## src/rtl/cmd_responder.sv

```systemverilog
// cmd_responder: collects a CR-terminated command line from a UART byte
// stream into a line buffer, then answers with "AOK\r\n" or "ERR\r\n".
// The line buffer can be read back through a registered read port.
//
// state | meaning
// ------+--------------------------------------------------------------
// RCV   | collecting bytes; CR ends the line
// LOAD  | reply byte 0 loaded into tx_data, line counters cleared
// SEND  | issue trmt for the byte held in tx_data
// WAIT  | wait for tx_done, then load next byte or return to RCV
module cmd_responder #(
    parameter  int CMD_MAX = 16,
    localparam int W       = $clog2(CMD_MAX + 1),
    localparam int AW      = $clog2(CMD_MAX)
) (
    input  logic         clk,
    input  logic         rst,
    input  logic         rx_rdy,
    input  logic [7:0]   rx_data,
    output logic         clr_rx_rdy,
    output logic         trmt,
    output logic [7:0]   tx_data,
    input  logic         tx_done,
    output logic         cmd_done,
    output logic         cmd_ok,
    output logic [W-1:0] cmd_len,
    input  logic [W-1:0] cmd_rd_addr,
    output logic [7:0]   cmd_rd_data,
    output logic         resp_busy
);

    typedef enum logic [1:0] {S_RCV, S_LOAD, S_SEND, S_WAIT} state_t;

    state_t         state_q;
    logic [W-1:0]   count_q;
    logic           ovf_q;
    logic [2:0]     idx_q;
    logic           trmt_q;
    logic           cmd_done_q;
    logic           cmd_ok_q;
    logic [W-1:0]   cmd_len_q;
    logic [7:0]     tx_data_q;
    logic [7:0]     rd_data_q;
    logic [7:0]     buf_q [CMD_MAX];

    logic           is_cr;
    logic           is_lf;
    logic           buf_we_d;

    function automatic logic [7:0] reply_byte(input logic ok, input logic [2:0] i);
        logic [7:0] b;
        case (i)
            3'd0:    b = ok ? 8'h41 : 8'h45;
            3'd1:    b = ok ? 8'h4F : 8'h52;
            3'd2:    b = ok ? 8'h4B : 8'h52;
            3'd3:    b = 8'h0D;
            default: b = 8'h0A;
        endcase
        return b;
    endfunction

    // Every offered byte is consumed, whatever the state.
    assign clr_rx_rdy = rx_rdy;

    assign is_cr    = (rx_data == 8'h0D);
    assign is_lf    = (rx_data == 8'h0A);
    assign buf_we_d = !rst && (state_q == S_RCV) && rx_rdy && !is_cr && !is_lf
                      && (count_q < W'(CMD_MAX));

    // Line collection, reply sequencing and status registers.
    always_ff @(posedge clk) begin
        if (rst) begin
            state_q    <= S_RCV;
            count_q    <= '0;
            ovf_q      <= 1'b0;
            idx_q      <= '0;
            trmt_q     <= 1'b0;
            cmd_done_q <= 1'b0;
            cmd_ok_q   <= 1'b0;
            cmd_len_q  <= '0;
            tx_data_q  <= '0;
        end else begin
            trmt_q     <= 1'b0;
            cmd_done_q <= 1'b0;
            case (state_q)
                S_RCV: begin
                    if (rx_rdy && !is_lf) begin
                        if (is_cr) begin
                            // count never exceeds CMD_MAX, so it is already saturated
                            cmd_len_q  <= count_q;
                            cmd_ok_q   <= (count_q != '0) && !ovf_q;
                            cmd_done_q <= 1'b1;
                            state_q    <= S_LOAD;
                        end else if (count_q < W'(CMD_MAX)) begin
                            count_q <= count_q + W'(1);
                        end else begin
                            ovf_q <= 1'b1;
                        end
                    end
                end
                S_LOAD: begin
                    idx_q     <= '0;
                    tx_data_q <= reply_byte(cmd_ok_q, 3'd0);
                    count_q   <= '0;
                    ovf_q     <= 1'b0;
                    state_q   <= S_SEND;
                end
                S_SEND: begin
                    trmt_q  <= 1'b1;
                    state_q <= S_WAIT;
                end
                S_WAIT: begin
                    // tx_done may still show the previous byte while trmt is high
                    if (tx_done && !trmt_q) begin
                        if (idx_q < 3'd4) begin
                            idx_q     <= idx_q + 3'd1;
                            tx_data_q <= reply_byte(cmd_ok_q, idx_q + 3'd1);
                            state_q   <= S_SEND;
                        end else begin
                            state_q <= S_RCV;
                        end
                    end
                end
                default: state_q <= S_RCV;
            endcase
        end
    end

    // Line buffer storage; contents deliberately survive reset.
    always_ff @(posedge clk) begin
        if (buf_we_d) begin
            buf_q[count_q[AW-1:0]] <= rx_data;
        end
    end

    // Registered buffer read port; out-of-range addresses read as zero.
    always_ff @(posedge clk) begin
        if (rst) begin
            rd_data_q <= '0;
        end else if (cmd_rd_addr < W'(CMD_MAX)) begin
            rd_data_q <= buf_q[cmd_rd_addr[AW-1:0]];
        end else begin
            rd_data_q <= '0;
        end
    end

    assign trmt        = trmt_q;
    assign tx_data     = tx_data_q;
    assign cmd_done    = cmd_done_q;
    assign cmd_ok      = cmd_ok_q;
    assign cmd_len     = cmd_len_q;
    assign cmd_rd_data = rd_data_q;
    assign resp_busy   = (state_q != S_RCV);

endmodule

```

## config.mk

```make
export PLATFORM = asap7
export DESIGN_NAME = cmd_responder
export DESIGN_NICKNAME = d
export VERILOG_FILES = /design/src/rtl/cmd_responder.sv
export SDC_FILE = /design/constraint.sdc
export NUM_CORES = 1
export LEC_CHECK = 0
export BUFFER_PORTS_ARGS = -buffer_cell BUFx4_ASAP7_75t_R
export CAP_MARGIN = 25
export CORE_AREA = 1 1 14.9 15.1
export CORNER = BC
export CTS_BUF_LIST = BUFx8_ASAP7_75t_R BUFx16f_ASAP7_75t_R
export DETAILED_ROUTE_END_ITERATION = 10
export DIE_AREA = 0 0 15.9 16.1
export PLACE_DENSITY = 0.86
export SYNTH_ARGS = -nofsm -noshare
export SYNTH_HDL_FRONTEND = slang
export SYNTH_SLANG_ARGS = --single-unit
```

## constraint.sdc

```tcl
# times in ps, capacitances in fF
create_clock -name clk -period 230 [get_ports clk]
set_clock_uncertainty 10 [all_clocks]
set_input_delay 23 -clock clk [delete_from_list [all_inputs] [get_ports clk]]
set_output_delay 23 -clock clk [all_outputs]
set_load 0.5 [all_outputs]
```

Word-level counts from Yosys, hierarchy flattened. Memory sizes are Yosys's and may differ from the RTL's. A register that Yosys moved wholly into a read port is not among the register bits. Cells that the tools add are included.

Div/mod/pow operators: 0. Equal/unequal tests: 15. $add $sub $neg: 2. Order comparisons: 3. Mux-type cells: 27. Reductions and logical operators: 26. Shifts and indexed selects: 0. Multipliers: 0. Bitwise gates (word level): 3.

Operators with widths (count): $pmux 7 s4 (1); $mux 5 (5); $eq 8x4->1 const B (2); $mux 8 (2); $pmux 8 s2 (1); $lt 5x5->1 const B (2); $ne 2x2->1 const B (5); $pmux 5 s2 (1); $mux 3 (3); $reduce_and 3->1 (3); $logic_and 1x1->1 (8); $mux 2 (4); $pmux 2 s4 (1); $reduce_and 4->1 (2); $mux 1 (7); $eq 3x2->1 const B (2); $pmux 3 s2 (1); $reduce_bool 2->1 (3); $add 5x1->5 const B (1); $logic_not 1->1 (5); $reduce_bool 5->1 (1); $eq 2x2->1 const B (2); $ne 2x1->1 const B (2); $add 3x1->3 const B (1); other kinds (9) (11).

ROM bits: 0. Bits in latches: 0. Input bits: 17. Output and inout port bits: 26. Logic and storage cells: 86. Memories: 1. Flip-flop bits (word level): 27. Bits in writable memories: 128.

Memories: buf_q (depth 16, bits a word 8, read ports 1, clocked after Yosys merged registers in 1, write ports 1, line 44) `logic [7:0] buf_q [CMD_MAX];`.

Depth between registers and ports, before layout.
Depth after elaboration: 8. Mapped depth: 8. Gate-level depth less buffers: 5.

Least setup slack after synthesis. OpenSTA, ideal clock, no wires.

Path kind: register to register. Start: reg state_q[0]. End: mem buf_q[0][0]. Buffers on the path: 2. Library setup time: 15.0 ps. Arrival: 184.2 ps. Stages on the path, launching flop included: 7. Slack: 20.8 ps. Required time: 205.0 ps. Cells stage by stage: DFFHQNx1 > BUFx2 > AND4x1 > BUFx6f > AND5x2 > AND2x4 > AO21x2.

Cells in the longest elaborated chain, start to end: 8.

Ends and longest elaborated chain: start, declared (line 34) `state_t state_q;`; start signal, assigned (line 73) `state_q <= S_RCV;`; start signal, assigned (line 93) `state_q <= S_LOAD;`; start signal, assigned (line 106) `state_q <= S_SEND;`; $logic_not 2->1 (line 67) `assign buf_we_d = !rst && (state_q == S_RCV) && rx_rdy && !is_cr && !is_lf`; $logic_and 1x1->1 (4 in series) (line 67); $logic_and 1x1->1 (line 68) `&& (count_q < W'(CMD_MAX));`; $mux 1 (line 131) `if (buf_we_d) begin`; $mux 1 (not written as such) (line 132) `buf_q[count_q[AW-1:0]] <= rx_data;`; end, declared (line 44).

No other way between the ends.

Final worst setup path.
Start: reg state_q[1]. End: mem buf_q[1][4].

Same word-level chain as after synthesis.

==> impl_metrics.yaml <==
status:
  outcome: "completed"
pwr:
  p_comb_share_pct: 12.2
  p_total_mw: 2.79
  cell_internal_pwr_mw: 2.13
  netsw_mw: 0.666
  pwr-share-seq_pct: 44.8
  power_switching_share_pct: 23.8
  leakage_nw: 92.0
  power_frac_clock_pct: 43.0
  power.ir.vdd_worst_mv: 8.27
  power.density_cell_area_nw_per_um2: 21600
floorplanning:
  ios: 43
  fp.dieW_um: 15.9
  core-area_um2: 190
  std_cell_rows: 51
  initial_utilization_pct: 61.2
  die_h_um: 16.1
  die-area_um2: 256
setup_path:
  regToRegEndpoint: "buf_q[1][4]"
  critical_path_peak_fanout: 12
  cp.required_ps: 271
  reg2reg_slack_ps: 20
  setup.worst_path.start_class: "flip-flop"
  crit_arrival_ps: 252
  end_kind: "flip-flop"
  rr_worst_depth: 5
  crit-reg2reg-launch: "state_q[1]"
  setup.worst_path.class: "flip-flop to flip-flop"
cts:
  cts-resized-gates: 0
  clock_tree.buffer_depth: 2
  cts_htree_levels: 4
  cts.reportedPaths.clkPinSlew_ps: 10
  cts_tree: "done"
  cts-buffers-inserted: 17
  cts_hold_repair_buffers: 11
  worstSkewPairLatency_ps: 61
  numClockSinks: 161
  post-cts-setup-buffers: 0
  cts_root_buf: "BUFx8"
layout:
  fin_area_um2: 130
  flow.area_growth_from_synthesis_pct: 11.3
  finalNetCount: 970
  nFillCells: 892
  antenna-diode-count: 0
  finish.cell_count_without_fillers: 1064
  finalCoreUtilization_pct: 68.1
  post_route_cells_drive_above_1_share_pct: 31.4
  most_frequent_standard_cell_in_the_layout_excluding_fill_and_tap_cells: "DFFHQNx1"
  highest_count_cells_in_the_layout_ignoring_fill_and_taps: "DFFHQNx1 (161), AO21x1 (106), AOI21x1 (103)"
logic_synthesis:
  synth_seq_cells: 161
  synth_area_per_cell_um2: 0.128
  dominantRegCellSynth: "DFFHQNx1"
  synth_top_area_share_pct: 40.3
  synth_cell_type_count: 33
  post_synth_inst_count: 908
  netlist.top_cell.by_area: "DFFHQNx1"
  yosysWarnings: 1
  synthArstFlopShare_pct: 0
  netlist_top_cells_area: "DFFHQNx1 (40%), AOI21x1 (10%), AO21x1 (8.0%), OA211x2 (5.3%), NAND2x1 (5.0%)"
  synth_sequential_area_ratio_pct: 40.3
  synthesis.area_um2: 116
hold_path:
  hold_depth: 4
  whs_endpoint: "cmd_rd_data[6]"
  hp-class: "input port to flip-flop"
  hold_start: "cmd_rd_addr[2]"
timing:
  setup_tns_ps: 0
  grt_setup_unrepaired: "false"
  timing.final.ws_setup_ps: 19.7
  post-route-period-util_pct: 91.4
  setup_viol_count_final: 0
  final_max_slew_viol_count: 0
  tightest_slew_ps: 72.5
  finalWorstPathRequiredPeriod_ps: 210
  worst_slew_margin_rel_pct: 77.4
  final-hold-violation-count: 0
  max_freq_ghz: 4.75
  worst_hold_slack_ps: 0.179
global_routing:
  grt_overflow_total: 0
  globalRouteTotalUtil_pct: 11.8
  grt_pass1_vias: 7436
  grt_start_max_net_pins: 45
  grt_first_pass_wirelength_um: 3820
drt:
  antenna_violating_nets_post_route: 0
  detail_route.iter0.violations: 209
  detail_route.wirelength_um: 2450
  num_vias: 8400
  firstDrtPassIters: 4
  drcViolationCount: 0
  wl_per_cell_um: 2.30
  post_drt_via_cell_ratio: 7.89
run:
  drv.max_cap_violation_count: 0
placement:
  dp_hpwl_um: 1680
  gp_routability_congestion: 0.577
  port_buffers: 40
  dpl_cell_area_um2: 122
  placed_cells: 1025
  dp_slack_ps: 9.48
## per-layer routing
metal	vias up	routed length (um)	global-route usage [%]
M2	4476	870	29.7
M4	76	327	2.99
M1	3217	-	-
M3	627	1180	22.3
M6	2	0	0
M5	2	68	2.77
M7	-	2	0
## how the worst max path moves through the flow
stage                           from     endpoint  slack [ps]  cells after the start
after detailed placement  rx_data[7]  buf_q[3][6]           9                      7
after global routing      state_q[0]  buf_q[3][4]          15                      4
final                     state_q[1]  buf_q[1][4]          20                      5
after floorplan           state_q[0]  buf_q[0][0]          21                      6
after CTS                 state_q[0]  buf_q[3][4]          22                      4
after global placement    rx_data[5]  buf_q[3][5]          11                      7
## logic make-up after synthesis
| kind of cell | count (synthesis) | synth area share, % |
|---|---|---|
| AO/OA/AOI/OAI | 353 | 32.0 |
| flip-flops | 161 | 40.3 |
| XOR/XNOR | 1 | 0.138 |
| AND/OR/NAND/NOR | 219 | 18.0 |
| buffers and inverters | 173 | 9.48 |
| other | 1 | 0.0376 |
## state kept, by name (all words and copies together) (netlist names)
register / flops
idx_q: 3
cmd_len: 5
cmd_done: 1
tx_data: 6
state_q: 2
count_q: 5
cmd_rd_data: 8
ovf_q: 1
trmt: 1
buf_q: 128
cmd_ok: 1
## cell type report
cell class	count	area (um^2)	area share, %
Inverter	97	4.29	3.31
Multi-Input combinational cell	573	58.5	45.1
Tie cell	2	0.0875	0.0675
Clock inverter	7	0.467	0.360
Timing Repair Buffer	101	10.4	8.00
Tap cell	102	2.97	2.30
Clock buffer	21	6.01	4.64
Sequential cell	161	46.9	36.2
## power by group through the flow
stage	clock, mW	sequential (mW)	combinational [mW]
2_1_floorplan	0	1.27	0.277
3_3_place_gp	0	1.28	0.328
3_5_place_dp	0	1.28	0.333
4_1_cts	1.20	1.25	0.339
5_1_grt	1.23	1.26	0.353
6_report	1.20	1.25	0.340
## worst max-delay path, stage by stage (launching register included)
cell and delay [ps]:
DFFHQNx1 39, AND4x1 50, AND4x1 48, BUFx3 25, AOI21x1 8, AO21x1 17
## synthesized netlist by cell type (10+ instances only)
cell / count
DFFHQNx1: 161
AO21x1: 107
AOI21x1: 103
INVx1: 96
NAND2x1: 67
OA211x2: 53
BUFx2: 49
AND3x1: 44
OA21x2: 36
AND2x2: 32
AO21x2: 31
OR3x1: 28
AND4x1: 18
OAI21x1: 11
BUFx3: 10
BUFx4f: 10
No activity file was read; power rests on OpenSTA's default activity.
